==> config.mk <==
export PLATFORM = asap7
export DESIGN_NAME = mem_initiator
export DESIGN_NICKNAME = d
export VERILOG_FILES = /design/src/rtl/mem_pkg.sv /design/src/rtl/mem_initiator.sv
export SDC_FILE = /design/constraint.sdc
export NUM_CORES = 1
export LEC_CHECK = 0
export BUFFER_PORTS_ARGS = -buffer_cell BUFx2_ASAP7_75t_R
export CAP_MARGIN = 20
export CORE_MARGIN = 1.2
export CORE_UTILIZATION = 52
export CORNER = TC
export CTS_BUF_LIST = BUFx8_ASAP7_75t_R
export DETAILED_ROUTE_END_ITERATION = 6
export PLACE_DENSITY = 0.87
export SYNTH_ARGS = -nofsm -noshare
export SYNTH_HDL_FRONTEND = slang
export SYNTH_SLANG_ARGS = --single-unit
==> constraint.sdc <==
# times in ps, capacitances in fF
create_clock -name clock -period 280 [get_ports clock]
set_input_delay 14 -clock clock [delete_from_list [all_inputs] [get_ports clock]]
set_output_delay 14 -clock clock [all_outputs]
set_load 1 [all_outputs]
==> src/rtl/mem_pkg.sv <==
// Shared definitions for the unified-memory initiator.
//   ADDR_W / DATA_W : memory address and word widths (256 x 16-bit memory)
//   OP_*            : request opcode encodings on reqOp
//   state_e         : initiator FSM states
package mem_pkg;

  localparam int unsigned ADDR_W = 8;
  localparam int unsigned DATA_W = 16;

  localparam logic [1:0] OP_READ  = 2'b00;
  localparam logic [1:0] OP_WRITE = 2'b01;
  localparam logic [1:0] OP_FILL  = 2'b10;
  localparam logic [1:0] OP_COPY  = 2'b11;

  typedef enum logic [2:0] {
    StIdle,
    StRd,
    StWr,
    StCpRd,
    StCpWr,
    StResp
  } state_e;

endpackage

==> src/rtl/mem_initiator.sv <==
// Bus-master front end for the unified memory. Accepts READ / WRITE / FILL / COPY commands over
// a valid/ready handshake and sequences the memory port, one word access per cycle.
//   clock, reset          : clock, asynchronous active-high reset
//   reqValid/reqReady     : command handshake (reqReady high only in idle)
//   reqOp/reqAddr/reqDstAddr/reqLen/reqData : command fields, latched on accept
//   rspValid/rspData      : one-cycle completion pulse; rspData holds the last READ result
//   busy                  : command in progress
//   memEnable/memWriteEnable/memAddress/memWriteData : registered memory drive
//   memReadData           : combinational read data from memory
module mem_initiator #(
  parameter int unsigned ADDR_W = mem_pkg::ADDR_W,
  parameter int unsigned DATA_W = mem_pkg::DATA_W
) (
  input  logic              clock,
  input  logic              reset,
  input  logic              reqValid,
  output logic              reqReady,
  input  logic [1:0]        reqOp,
  input  logic [ADDR_W-1:0] reqAddr,
  input  logic [ADDR_W-1:0] reqDstAddr,
  input  logic [ADDR_W-1:0] reqLen,
  input  logic [DATA_W-1:0] reqData,
  output logic              rspValid,
  output logic [DATA_W-1:0] rspData,
  output logic              busy,
  output logic              memEnable,
  output logic              memWriteEnable,
  output logic [ADDR_W-1:0] memAddress,
  output logic [DATA_W-1:0] memWriteData,
  input  logic [DATA_W-1:0] memReadData
);

  import mem_pkg::*;

  state_e            state_q, state_d;
  logic [ADDR_W-1:0] src_q, src_d;
  logic [ADDR_W-1:0] dst_q, dst_d;
  logic [ADDR_W-1:0] len_q, len_d;
  logic [DATA_W-1:0] rsp_data_q, rsp_data_d;
  logic              mem_en_q, mem_en_d;
  logic              mem_we_q, mem_we_d;
  logic [ADDR_W-1:0] mem_addr_q, mem_addr_d;
  // Also serves as the COPY hold register: the word read in CpRd is written from here in CpWr.
  logic [DATA_W-1:0] mem_wdata_q, mem_wdata_d;

  // Memory-side signals are computed for the state being entered and registered, so the
  // memory port never sees a combinational path from the request inputs.
  always_comb begin
    state_d     = state_q;
    src_d       = src_q;
    dst_d       = dst_q;
    len_d       = len_q;
    rsp_data_d  = rsp_data_q;
    mem_en_d    = 1'b0;
    mem_we_d    = 1'b0;
    mem_addr_d  = mem_addr_q;
    mem_wdata_d = mem_wdata_q;

    unique case (state_q)
      StIdle: begin
        if (reqValid) begin
          src_d       = reqAddr;
          dst_d       = reqDstAddr;
          len_d       = reqLen;
          mem_addr_d  = reqAddr;
          mem_wdata_d = reqData;
          unique case (reqOp)
            OP_READ: begin
              state_d  = StRd;
              mem_en_d = 1'b1;
            end
            OP_WRITE: begin
              // A single write is a one-word fill.
              len_d    = ADDR_W'(1);
              state_d  = StWr;
              mem_en_d = 1'b1;
              mem_we_d = 1'b1;
            end
            OP_FILL: begin
              if (reqLen == '0) begin
                state_d = StResp;
              end else begin
                state_d  = StWr;
                mem_en_d = 1'b1;
                mem_we_d = 1'b1;
              end
            end
            OP_COPY: begin
              if (reqLen == '0) begin
                state_d = StResp;
              end else begin
                state_d  = StCpRd;
                mem_en_d = 1'b1;
              end
            end
            default: state_d = StIdle;
          endcase
        end
      end

      StRd: begin
        rsp_data_d = memReadData;
        state_d    = StResp;
      end

      StWr: begin
        if (len_q == ADDR_W'(1)) begin
          state_d = StResp;
        end else begin
          len_d      = len_q - ADDR_W'(1);
          mem_addr_d = mem_addr_q + ADDR_W'(1);
          mem_en_d   = 1'b1;
          mem_we_d   = 1'b1;
        end
      end

      StCpRd: begin
        mem_wdata_d = memReadData;
        mem_addr_d  = dst_q;
        mem_en_d    = 1'b1;
        mem_we_d    = 1'b1;
        state_d     = StCpWr;
      end

      StCpWr: begin
        src_d = src_q + ADDR_W'(1);
        dst_d = dst_q + ADDR_W'(1);
        if (len_q == ADDR_W'(1)) begin
          state_d = StResp;
        end else begin
          len_d      = len_q - ADDR_W'(1);
          mem_addr_d = src_q + ADDR_W'(1);
          mem_en_d   = 1'b1;
          state_d    = StCpRd;
        end
      end

      StResp:  state_d = StIdle;
      default: state_d = StIdle;
    endcase
  end

  always_ff @(posedge clock or posedge reset) begin
    if (reset) begin
      state_q     <= StIdle;
      src_q       <= '0;
      dst_q       <= '0;
      len_q       <= '0;
      rsp_data_q  <= '0;
      mem_en_q    <= 1'b0;
      mem_we_q    <= 1'b0;
      mem_addr_q  <= '0;
      mem_wdata_q <= '0;
    end else begin
      state_q     <= state_d;
      src_q       <= src_d;
      dst_q       <= dst_d;
      len_q       <= len_d;
      rsp_data_q  <= rsp_data_d;
      mem_en_q    <= mem_en_d;
      mem_we_q    <= mem_we_d;
      mem_addr_q  <= mem_addr_d;
      mem_wdata_q <= mem_wdata_d;
    end
  end

  assign reqReady       = (state_q == StIdle);
  assign busy           = ~reqReady;
  assign rspValid       = (state_q == StResp);
  assign rspData        = rsp_data_q;
  assign memEnable      = mem_en_q;
  assign memWriteEnable = mem_we_q;
  assign memAddress     = mem_addr_q;
  assign memWriteData   = mem_wdata_q;

endmodule
Word level (Yosys, flattened, before mapping)
Index checks and enable logic that the tools add are counted.

storage, ports and cells
  register bits after elaboration = 69
  bits of input ports = 61
  logic and storage cells = 71

operators by class
  add/sub/neg operators = 4
  equality and inequality tests = 14
  muxes and demuxes = 28
  bitwise logic cells = 1
  reduce and logical (&&, ||, !) cells = 15

operators by type and width
  kind                                              count
  2-to-1 mux 8 bit                                  7
  case mux 8 bit (2 select lines)                   3
  case mux 16 bit (2 select lines)                  1
  case mux 8 bit (4 select lines)                   1
  adder 8 x 1 -> 8 bit, second input constant       3
  2-to-1 mux 16 bit                                 1
  2-to-1 mux 3 bit                                  5
  case mux 3 bit (5 select lines)                   1
  case mux 3 bit (4 select lines)                   1
  inequality test 2 bit, second input constant      5
  == test 8 x 1 -> 1 bit, second input constant     1
  zero test 8 bit                                   1
  subtractor 8 x 1 -> 8 bit, second input constant  1
  == test 3 x 2 -> 1 bit, second input constant     2
  == test 3 bit, second input constant              2
  case mux 1 bit (3 select lines)                   2
  AND reduction 2 bit                               3
  nonzero test 2 bit                                3
  OR reduction 2 bit                                3
  == test 2 bit, second input constant              2
  2-to-1 mux 1 bit                                  4
  case mux 1 bit (2 select lines)                   2
  AND reduction 4 bit                               1
  nonzero test 4 bit                                1
  other kinds (6)                                   6

Logic depth before layout (Yosys ltp)
Gate-level depths: netlist of the first run.

  word-level depth = 5
  depth in mapped cells = 8
  gate-level depth less buffers = 7

Worst setup path before layout of the first run
No wires, ideal clock.

  kind = register -> register
  start = reg src_q[1]
  end = reg mem_addr_q[5], in the netlist memAddress[5]
  setup time = 8.7 ps
  data arrival time = 276.2 ps
  data required time = 271.3 ps
  setup slack = -4.9 ps
  stages on the path, launching flop included = 7
  path buffers = 1
  period minus slack after synthesis = 284.9 ps
  cell sequence = DFFASRHQNx1 OR5x1 BUFx6f XOR2x1 OR4x1 OA211x2 AO32x1

on the way
  word-level cells in the longest chain between the ends = 3

ends and longest elaborated chain
  what                             RTL line              source
  from (decl)                      mem_initiator.sv:36   logic [ADDR_W-1:0] src_q, src_d;
  from (signal assigned)           mem_initiator.sv:156  src_q <= src_d;
  adder 8 x 1 -> 8 bit             mem_initiator.sv:132  mem_addr_d = src_q + ADDR_W'(1);
  2-to-1 mux 8 bit                 mem_initiator.sv:128  if (len_q == ADDR_W'(1)) begin
  case mux 8 bit (4 select lines)  mem_initiator.sv:59   unique case (state_q)
  to (signal assigned)             mem_initiator.sv:162  mem_addr_q <= mem_addr_d;
  to (decl)                        mem_initiator.sv:42   logic [ADDR_W-1:0] mem_addr_q, mem_addr_d;

No other way between the ends. The select of a mux whose other input is x is not followed.
A chain may end at the register's enable or synchronous reset.

Final worst setup path of the first run
  start = reg state_q[2]
  end = reg len_q[5]

on the way
  word-level cells in the longest chain between the ends = 4

ends and longest elaborated chain
  what                                                                          RTL line              source
  from (decl)                                                                   mem_initiator.sv:35   state_e state_q, state_d;
  from (signal assigned)                                                        mem_initiator.sv:145  state_q <= StIdle;
  from (signal assigned)                                                        mem_initiator.sv:155  state_q <= state_d;
  == test 3 bit or == test 3 x 2 -> 1 bit (tied branches)                       mem_initiator.sv:59
  OR reduction 2 bit (no source line)                                           -
  inequality test 2 bit (no source line) or nonzero test 2 bit (tied branches)  -
  AND reduction 3 bit (no source line)                                          -
  to (signal assigned)                                                          mem_initiator.sv:158  len_q <= len_d;
  to (decl)                                                                     mem_initiator.sv:38   logic [ADDR_W-1:0] len_q, len_d;

Parallel ways exist; a longest one is shown, timed or not.

==> impl_metrics.py, run 1 <==
metrics = {
    "status": {
        "status": "finished with violations",
        "failing_checks": "negative hold slack",
    },
    "layout": {
        "antennaDiodeCount": 0,
        "finalNetCount": 783,
        "finish.cell_count_without_fillers": 807,
        "mostFrequentLayoutCells": "156 x BUFx2_ASAP7_75t_R, 69 x DFFASRHQNx1_ASAP7_75t_R, 69 x TIEHIx1_ASAP7_75t_R, 66 x INVx1_ASAP7_75t_R, 47 x OA21x2_ASAP7_75t_R",
        "layout_commonest_cell": "BUFx2_ASAP7_75t_R",
        "layout-area-overhead-vs-synth_pct": 34.72,
        "finish.instance_area_um2": 85.09,
        "post_route_cells_drive_above_1_share_pct": 47.46,
    },
    "timing": {
        "final.setup.tns_ps": 0,
        "setup_viol": 0,
        "finalWorstPathRequiredPeriod_ps": 279.8,
        "rsz0062_at_grt": "true",
        "finClkSkew_ps": 3.179,
        "fin_ws_ps": 0.1692,
        "final-hold-violation-count": 1,
        "finalMaxSlewViolations": 0,
        "finalHoldWorstSlack_ps": -0.07969,
        "min_period_over_period_pct": 99.94,
        "slew_headroom_pct": 59.96,
        "worst-slew-pin-transition_ps": 128.1,
        "clock.fmax_ghz": 3.574,
    },
    "hold_path": {
        "hold_class": "in -> async",
    },
    "setup_path": {
        "critical_path_fanouts_max": 9,
        "cp.arrival_ps": 316,
        "setup.reg_to_reg.worst_slack_ps": 0.2,
        "path_cells": "BUFx3 > XNOR2x2 > OAI22x1 > BUFx3 > OA211x2 > OA22x2",
        "crit-reg2reg-launch": "state_q[2]",
        "critical_path_sink_type": "flip-flop",
        "r2r-end": "len_q[5]",
        "crit_path_frequent_cell": "BUFx3_ASAP7_75t_R",
        "critPathMaxStageDelay_ps": 74,
        "critPathLaunchType": "flip-flop",
        "critPathTopFamily": "flip-flops",
        "critPathRequiredTime_ps": 316,
        "crit_path_top_delay_cell": "DFFASRHQNx1_ASAP7_75t_R",
        "timing.setup.critical_path_class": "reg -> reg",
        "timing.reg2reg.worst_path_depth": 6,
        "bufs_and_invs_on_worst_path": 2,
    },
    "power": {
        "static-leakage-power_uw": 0.06059,
        "worst_ir_drop_vdd_uv": 12770,
        "clockPowerShare_pct": 10.4,
        "comb_power_share_pct": 63.7,
        "power.switching_uw": 936.7,
        "seqPwrFrac_pct": 25.9,
        "power.density_nw_per_um2": 27660,
        "net_sw_share_pct": 39.80,
        "internal-power_uw": 1417,
        "p_total_uw": 2354,
    },
    "yosys": {
        "synthesis.area_um2": 63.16,
        "ys_seq_elements": 69,
        "synth.distinct_cells": 38,
        "synth-seq-area-share_pct": 41.41,
        "post_synth_inst_count": 465,
        "yosys_warns": 1,
        "share_of_flip_flops_with_an_asynchronous_set_or_reset_after_synthesis_pct": 100.0,
        "synthesis.area_per_instance_um2": 0.1358,
        "postSynth.topFlopCell": "DFFASRHQNx1_ASAP7_75t_R",
    },
    "die": {
        "die_x_um": 13.42,
        "io_pins": 106,
        "initial_utilization_pct": 53.35,
        "core_region_um2": 118.4,
        "die_height_um": 13.42,
        "site_row_count": 40,
        "fp.dieArea_um2": 180.1,
    },
    "global_route": {
        "global_route.usage.total_pct": 11.13,
        "global_route_wire_length_before_repair_um": 2596,
        "grt_start_max_net_pins": 43,
        "global_route_congestion_overflow_total": 0,
        "via_count_of_the_first_global_routing_pass": 5373,
    },
    "clock_tree": {
        "clock_tree.root_cell": "BUFx8_ASAP7_75t_R",
        "cts_tree": "built",
        "worstSkewPairLatency_ps": 54,
        "htree_levels": 3,
        "sink_count": 69,
        "cts.reportedPaths.clkPinSlew_ps": 17,
        "cts_made_buffers": 9,
        "clock_path_buffers": 2,
    },
    "drt": {
        "route.detailed.vias_per_inst": 7.115,
        "wirelength_um": 1675,
        "detailedRoute.firstIterationViolations": 179,
        "drtAntennaViolNets": 0,
        "wl_per_cell_um": 2.076,
        "via_count": 5742,
        "drc": 0,
        "drt_first_pass_iters": 4,
    },
    "place": {
        "dpl_cells": 736,
        "detailed_place.area_um2": 78.34,
        "placed_wire_length_estimate_um": 1196,
        "port-buffer-count": 105,
        "gp_congestion": 0.6454,
        "placement.setup.worst_slack_ps": -20.55,
    },
    "run": {
        "max_cap_viol_count": 0,
    },
}
-- worst max-delay path by stage --
stage                           from         endpoint  slack [ps]  cells past startpoint
after detailed placement  state_q[2]    memAddress[1]         -21                      5
after global placement    state_q[2]    memAddress[1]         -10                      5
after floorplan             len_q[1]         len_q[1]         0.6                      5
after CTS                 state_q[0]  memWriteData[1]           2                      8
after global routing      state_q[2]         len_q[5]          -3                      6
final                     state_q[2]         len_q[5]         0.2                      6
-- power groups by stage --
stage | Sequential (µW) | Combinational (µW) | Clock, µW
6_report | 610 | 1500 | 245
2_1_floorplan | 635 | 1070 | 0
3_3_place_gp | 611 | 1410 | 0
3_5_place_dp | 615 | 1430 | 0
4_1_cts | 609 | 1470 | 245
5_1_grt | 618 | 1560 | 254
-- sequential cells by signal, summed over array words and instances (netlist names) --
name,flops
memWriteData,16
rspData,16
dst_q,8
len_q,8
memAddress,8
src_q,8
state_q,3
memEnable,1
memWriteEnable,1
-- final cells by class --
class	instances	area (µm²)
well taps	80	2.333
clock inverters	7	0.6124
inverters	71	3.178
fillers	578	33.30
flip-flops and latches	69	26.16
clock buffers	9	1.575
tie cells	69	3.018
multi-input cells	299	32.12
repair buffers	203	16.10
-- metal layers --
metal | up-vias | wire, µm | GRT usage [%]
M3 | 580 | 819 | 22.38
M5 | 0 | 95 | 4.908
M6 | 0 | 0 | 0
M7 | - | 0 | 0
M1 | 2085 | - | -
M4 | 114 | 252 | 3.033
M2 | 2963 | 507 | 24.37
-- metrics by stage --
step	hold slack, ps	util [%]
finish	-0.07969	71.87
CTS	0.05698	71.00
global route	-0.2817	71.87
detailed placement	40.54	66.17
floorplan	19.19	-
global placement	40.09	66.17
-- Yosys cell counts (all sizes together), types with 6 or more instances --
cell type / count / area (µm²)
AND2: 33 / 2.945
AND3: 11 / 0.9623
AO21: 19 / 1.662
AO221: 21 / 3.062
AO32: 6 / 0.6998
AOI21: 6 / 0.6998
AOI22: 7 / 1.021
BUF: 25 / 2.027
DFFASRHQN: 69 / 26.16
INV: 71 / 3.120
NAND2: 26 / 2.333
NOR2: 6 / 0.5832
OA21: 47 / 4.797
OA211: 13 / 1.516
OAI21: 12 / 1.400
OAI22: 11 / 1.604
OR2: 8 / 0.6998
OR3: 40 / 3.499
OR4: 9 / 0.9185
-- logic make-up after synthesis --
family / after synthesis / share of synthesized area, %
AND/OR/NAND/NOR: 142 / 20.50
buffers and inverters: 96 / 8.149
other: 1 / 0.06925
XOR/XNOR: 7 / 1.801
AO/OA/AOI/OAI: 150 / 28.07
flip-flops: 69 / 41.41
-- worst min-delay path, cell delays in order --
cell               delay (ps)
BUFx2_ASAP7_75t_R          15
BUFx2_ASAP7_75t_R          18
INVx2_ASAP7_75t_R          45
-- repair_timing --
action	CTS	global route
endpoints found under the hold margin	53	8
hold buffers	43	8
gates cloned	0	1
setup buffers	1	2
setup endpoints to repair	8	25
pin swaps	2	4
gates resized for setup	5	8
(Power assumes the default switching activity.)
==> run 2: changes to the inputs <==
--- a/config.mk
+++ b/config.mk
@@ -6,13 +6,12 @@
 export NUM_CORES = 1
 export LEC_CHECK = 0
 export BUFFER_PORTS_ARGS = -buffer_cell BUFx2_ASAP7_75t_R
-export CAP_MARGIN = 20
 export CORE_MARGIN = 1.2
-export CORE_UTILIZATION = 52
+export CORE_UTILIZATION = 51
 export CORNER = TC
-export CTS_BUF_LIST = BUFx8_ASAP7_75t_R
+export CTS_BUF_LIST = BUFx8_ASAP7_75t_R BUFx16f_ASAP7_75t_R
 export DETAILED_ROUTE_END_ITERATION = 6
-export PLACE_DENSITY = 0.87
+export PLACE_DENSITY = 0.85
 export SYNTH_ARGS = -nofsm -noshare
 export SYNTH_HDL_FRONTEND = slang
 export SYNTH_SLANG_ARGS = --single-unit
==> run 2 against run 1 <==
  * The run now ends clean
  * Non-clock buffer count fell by 6
  * Via count fell by 1.7%
  * Hold slack improved by 1.0 ps
  * Worst setup slack improved by 1.3 ps
  * Total power fell by 0.81%
  * Global-route usage fell by 0.21 points
  * Sequential cell count did not move
  * Critical endpoint is now memAddress[5]
==> impl_metrics.py, run 2 (same netlist as run 1, synthesis figures left out) <==
metrics = {
    "timing": {
        "final.setup.tns_ps": 0,
        "fin_ws_ps": 1.500,
        "min_period_over_period_pct": 99.46,
        "finClkSkew_ps": 3.021,
        "rsz0062_at_grt": "true",
        "clock.fmax_ghz": 3.591,
        "final-hold-violation-count": 0,
        "worst-slew-pin-transition_ps": 130.4,
        "setup_viol": 0,
        "slew_headroom_pct": 59.24,
        "finalHoldWorstSlack_ps": 0.9451,
        "finalWorstPathRequiredPeriod_ps": 278.5,
        "finalMaxSlewViolations": 0,
    },
    "drt": {
        "detailedRoute.firstIterationViolations": 224,
        "dr_wl_m4_um": 226,
        "route.detailed.vias_per_inst": 7.065,
        "dr_wl_m3_um": 815,
        "sum_of_routed_wire_segments_on_m2_um": 506,
        "drt_first_pass_iters": 4,
        "drc": 0,
        "wl_per_cell_um": 2.051,
        "wirelength_um": 1639,
        "via_count": 5645,
        "drtAntennaViolNets": 0,
    },
    "power": {
        "worst_ir_drop_vdd_uv": 13000,
        "p_total_uw": 2335,
        "power.density_nw_per_um2": 27680,
        "static-leakage-power_uw": 0.06010,
    },
    "setup_path": {
        "timing.setup.critical_path_class": "reg -> reg",
        "critPathRequiredTime_ps": 326,
        "cp.arrival_ps": 324,
        "critical_path_fanouts_max": 7,
        "critPathLaunchType": "flip-flop",
        "critical_path_sink_type": "flip-flop",
    },
    "global_route": {
        "global_route.usage.total_pct": 10.92,
        "via_count_of_the_first_global_routing_pass": 5283,
        "grt_start_max_net_pins": 70,
        "global_route_wire_length_before_repair_um": 2584,
        "global_route_congestion_overflow_total": 0,
    },
    "clock_tree": {
        "cts_tree": "built",
        "cts.reportedPaths.clkPinSlew_ps": 15,
        "worstSkewPairLatency_ps": 53,
        "htree_levels": 3,
        "clock_tree.root_cell": "BUFx8_ASAP7_75t_R",
        "clock_path_buffers": 2,
        "sink_count": 69,
        "cts_made_buffers": 9,
    },
    "layout": {
        "layout-area-overhead-vs-synth_pct": 33.54,
        "mostFrequentLayoutCells": "143 x BUFx2_ASAP7_75t_R, 69 x DFFASRHQNx1_ASAP7_75t_R, 69 x TIEHIx1_ASAP7_75t_R, 68 x INVx1_ASAP7_75t_R, 47 x OA21x2_ASAP7_75t_R",
        "post_route_cells_drive_above_1_share_pct": 46.59,
        "finalNetCount": 777,
        "fin_util_pct": 70.55,
        "antennaDiodeCount": 0,
        "layout_commonest_cell": "BUFx2_ASAP7_75t_R",
    },
    "die": {
        "io_pins": 106,
        "core_region_um2": 119.6,
        "fp.dieArea_um2": 183.0,
        "die_x_um": 13.53,
        "initial_utilization_pct": 52.83,
        "die_height_um": 13.53,
        "site_row_count": 40,
    },
    "status": {
        "status": "complete, no violations",
    },
    "place": {
        "placement.setup.worst_slack_ps": -12.70,
        "gp_congestion": 0.6176,
        "port-buffer-count": 105,
        "placed_wire_length_estimate_um": 1222,
    },
    "hold_path": {
        "hold_class": "in -> reg",
    },
    "run": {
        "max_cap_viol_count": 0,
    },
}
## run 2: cell type report
type                    instances  area [µm²]
clock buffers                   9       1.575
clock inverters                 5      0.3499
fillers                       540       35.21
inverters                      71       3.149
multi-input cells             299       32.06
flip-flops and latches         69       26.16
well taps                      80       2.333
tie cells                      69       3.018
repair buffers                197       15.70
## run 2: per-stage QoR
step / instance area [µm²] / cells
final: 84.35 / 799
after floorplan: 66.13 / 533
after CTS: 83.81 / 794
after global placement: 79.10 / 744
after detailed placement: 79.10 / 744
after global routing: 84.35 / 799
## run 2: final timing paths
kind	startpoint	end	slack (ps)	cells after the start
max	src_q[1]	memAddress[5]	1	5
max in group asynchronous	reset	memAddress[1]	227	4
min	reqData[2]	memWriteData[2]	0.9	3
min in group asynchronous	reset	memWriteData[1]	7	4
max reg2reg	src_q[1]	memAddress[5]	1	5
min reg2reg	len_q[6]	len_q[6]	57	1
## run 2: power by group
| group | leakage [µW] | switching [µW] | total, µW | internal, µW |
|---|---|---|---|---|
| Combinational | 0.0451 | 729 | 1500 | 775 |
| Sequential | 0.0125 | 80.0 | 609 | 529 |
| Clock | 0.00251 | 106 | 221 | 115 |
| Total | 0.0601 | 915 | 2330 | 1420 |
## run 2: layer usage
metal  share of wire, %  vias up  GRT usage [%]
M5                  5.6        0          4.141
M3                   50      541          22.11
M6                    0        0              0
M2                   31     2942          24.62
M1                    -     2071              -
M7                    0        -              0
M4                   14       91          2.603
## run 2: worst max-delay path, cell delays in order, from the launching register on
cell and delay [ps]:
DFFASRHQNx1_ASAP7_75t_R 63, OR5x2_ASAP7_75t_R 76, XOR2x1_ASAP7_75t_R 32, OR4x1_ASAP7_75t_R 33
OA211x2_ASAP7_75t_R 37, AO32x1_ASAP7_75t_R 28
## run 2: what timing repair did
item / in CTS / in global routing
pin swaps: 1 / 5
endpoints found under the setup margin: 9 / 15
gates resized for setup: 3 / 4
hold buffers: 34 / 4
setup buffers: 2 / 1
hold endpoints to repair: 56 / 4
==> run 3: changes to the inputs <==
--- a/config.mk
+++ b/config.mk
@@ -11,6 +11,7 @@
 export CORNER = TC
 export CTS_BUF_LIST = BUFx8_ASAP7_75t_R BUFx16f_ASAP7_75t_R
 export DETAILED_ROUTE_END_ITERATION = 6
+export GPL_TIMING_DRIVEN = 0
 export PLACE_DENSITY = 0.85
 export SYNTH_ARGS = -nofsm -noshare
 export SYNTH_HDL_FRONTEND = slang
==> run 3 against run 2 <==
  * The run now ends with negative setup slack unresolved
  * Clock power rose by 6%
  * Critical endpoint unchanged
  * Utilization rose by 0.91 points
  * Worst setup slack got worse by 4.8 ps
  * Global-route usage rose by 0.095 points
  * Sequential share of layout area fell by 0.40 points
  * Fmax fell by 1.7%
  * Sequential cell count did not move
  * Final cell count rose by 0.75%
  * Non-clock buffer count rose by 4
  * Critical path depth rose by 1
  * Largest cell class unchanged
  * Register-to-register slack got worse by 5 ps
  * Die area did not move
==> impl_metrics.py, run 3 (same netlist as run 1, synthesis figures left out) <==
metrics = {
    "global_route": {
        "global_route_congestion_overflow_total": 0,
        "via_count_of_the_first_global_routing_pass": 5337,
        "global_route_wire_length_before_repair_um": 2600,
        "global_route.usage.total_pct": 11.02,
        "grt_start_max_net_pins": 33,
    },
    "timing": {
        "finalHoldWorstSlack_ps": 0.5347,
        "min_period_over_period_pct": 101.2,
        "setup_viol": 2,
        "finClkSkew_ps": 3.010,
        "finalWorstPathRequiredPeriod_ps": 283.3,
        "slew_headroom_pct": 77.26,
        "fin_ws_ps": -3.261,
        "finalMaxSlewViolations": 0,
        "final.setup.tns_ps": -5.114,
        "clock.fmax_ghz": 3.530,
        "final-hold-violation-count": 0,
        "worst-slew-pin-transition_ps": 72.78,
        "rsz0062_at_grt": "true",
    },
    "die": {
        "die_x_um": 13.53,
        "core_region_um2": 119.6,
        "io_pins": 106,
        "site_row_count": 40,
        "die_height_um": 13.53,
        "fp.dieArea_um2": 183.0,
        "initial_utilization_pct": 52.83,
    },
    "layout": {
        "antennaDiodeCount": 0,
        "layout_commonest_cell": "BUFx2_ASAP7_75t_R",
        "layout-area-overhead-vs-synth_pct": 35.27,
        "mostFrequentLayoutCells": "160 x BUFx2_ASAP7_75t_R, 69 x DFFASRHQNx1_ASAP7_75t_R, 69 x TIEHIx1_ASAP7_75t_R, 66 x INVx1_ASAP7_75t_R, 47 x OA21x2_ASAP7_75t_R",
        "finalNetCount": 782,
        "post_route_cells_drive_above_1_share_pct": 47.17,
    },
    "clock_tree": {
        "cts.reportedPaths.clkPinSlew_ps": 17,
        "cts_made_buffers": 9,
        "clock_path_buffers": 2,
        "worstSkewPairLatency_ps": 54,
        "clock_tree.root_cell": "BUFx8_ASAP7_75t_R",
        "sink_count": 69,
        "htree_levels": 3,
        "cts_tree": "built",
    },
    "status": {
        "status": "finished with violations",
        "failing_checks": "negative setup slack",
    },
    "power": {
        "power.switching_uw": 942.4,
        "clockPowerShare_pct": 9.9,
        "static-leakage-power_uw": 0.06162,
        "seqPwrFrac_pct": 26.9,
        "worst_ir_drop_vdd_uv": 14590,
        "p_total_uw": 2356,
        "comb_power_share_pct": 63.1,
        "power.density_nw_per_um2": 27580,
        "internal-power_uw": 1414,
        "net_sw_share_pct": 39.99,
    },
    "drt": {
        "drtAntennaViolNets": 0,
        "drt_first_pass_iters": 4,
        "wirelength_um": 1712,
        "drc": 0,
        "via_count": 5798,
        "route.detailed.vias_per_inst": 7.202,
        "detailedRoute.firstIterationViolations": 163,
        "wl_per_cell_um": 2.127,
    },
    "setup_path": {
        "critPathTopFamily": "simple AND/OR/NAND/NOR gates",
        "critPathMaxStageDelay_ps": 68,
        "cp.arrival_ps": 330,
        "crit_path_top_delay_cell": "DFFASRHQNx1_ASAP7_75t_R",
        "bufs_and_invs_on_worst_path": 1,
        "timing.setup.critical_path_class": "reg -> reg",
        "critical_path_fanouts_max": 5,
        "critPathLaunch": "src_q[4]",
        "path_cells": "OR5x1 > BUFx6f > XOR2x1 > OR4x1 > OA211x2 > AO32x1",
        "critPathRequiredTime_ps": 327,
        "critical_path_sink_type": "flip-flop",
        "crit-reg2reg-launch": "src_q[4]",
        "critPathLaunchType": "flip-flop",
    },
    "place": {
        "placement.setup.worst_slack_ps": -29.13,
        "gp_congestion": 0.5997,
        "placed_wire_length_estimate_um": 1237,
        "port-buffer-count": 105,
    },
    "hold_path": {
        "hold_path_startpoint": "reqData[5]",
        "hold_class": "in -> reg",
    },
    "run": {
        "max_cap_viol_count": 0,
    },
}
run 3: changes by cell type in the layout (fill, tap and decap cells not counted), moves of 2 or more:
| cell | change |
|---|---|
| INVx3_ASAP7_75t_R | +6 |
| BUFx2_ASAP7_75t_R | +17 |
| AND2x2_ASAP7_75t_R | -2 |
| INVx2_ASAP7_75t_R | -3 |
| BUFx3_ASAP7_75t_R | -14 |
| BUFx6f_ASAP7_75t_R | -3 |
| INVx1_ASAP7_75t_R | -2 |
| AND2x4_ASAP7_75t_R | +2 |
| BUFx16f_ASAP7_75t_R | +2 |
run 3: worst paths after layout:
check | endpoint | slack [ps] | cells after the start
min in group asynchronous | rspData[2] | 20 | 5
max in group asynchronous | dst_q[1] | 232 | 5
min | memWriteData[5] | 0.5 | 3
max reg2reg | memAddress[5] | -3 | 6
min reg2reg | len_q[6] | 57 | 1
max | memAddress[5] | -3 | 6
run 3: power by group through the flow:
stage,Combinational [µW],Sequential [µW],Clock (µW)
2_1_floorplan,1070,635,0
3_3_place_gp,1290,649,0
3_5_place_dp,1320,653,0
4_1_cts,1420,634,233
5_1_grt,1540,641,244
6_report,1490,635,234
run 3: per-layer routing:
layer / vias to the layer above / track usage (%) / routed length (µm)
M6: 0 / 0 / 0
M5: 2 / 3.939 / 85
M1: 2086 / - / -
M7: - / 0 / 0
M3: 579 / 23.16 / 861
M2: 3026 / 24.26 / 533
M4: 105 / 2.340 / 231
run 3: final cells by class:
cell class / count / area [µm²]
Fill cell: 556 / 34.12
Multi-Input combinational cell: 300 / 32.37
Sequential cell: 69 / 26.16
Timing Repair Buffer: 177 / 13.95
Inverter: 71 / 3.208
Tie cell: 69 / 3.018
Buffer: 24 / 2.347
Tap cell: 80 / 2.333
Clock buffer: 9 / 1.575
Clock inverter: 6 / 0.4811
run 3: timing repair:
item	in CTS	in global routing
endpoints found under the setup margin	40	47
setup buffers	14	12
gates resized for setup	17	13
hold endpoints to repair	38	3
gates cloned	0	1
hold buffers	41	3
pin swaps	10	7
run 3: stage by stage:
stage	cell area, µm²	util (%)	std cells
floorplan	66.13	-	533
global placement	76.12	63.67	718
detailed placement	76.78	64.22	720
CTS	83.63	69.95	790
global route	85.44	71.46	805
finish	85.44	71.46	805
run 3: worst min-delay path, delay by kind of cell:
kind                   cells  cell delay, ps
AO/OA/AOI/OAI              2              39
buffers and inverters      1              15
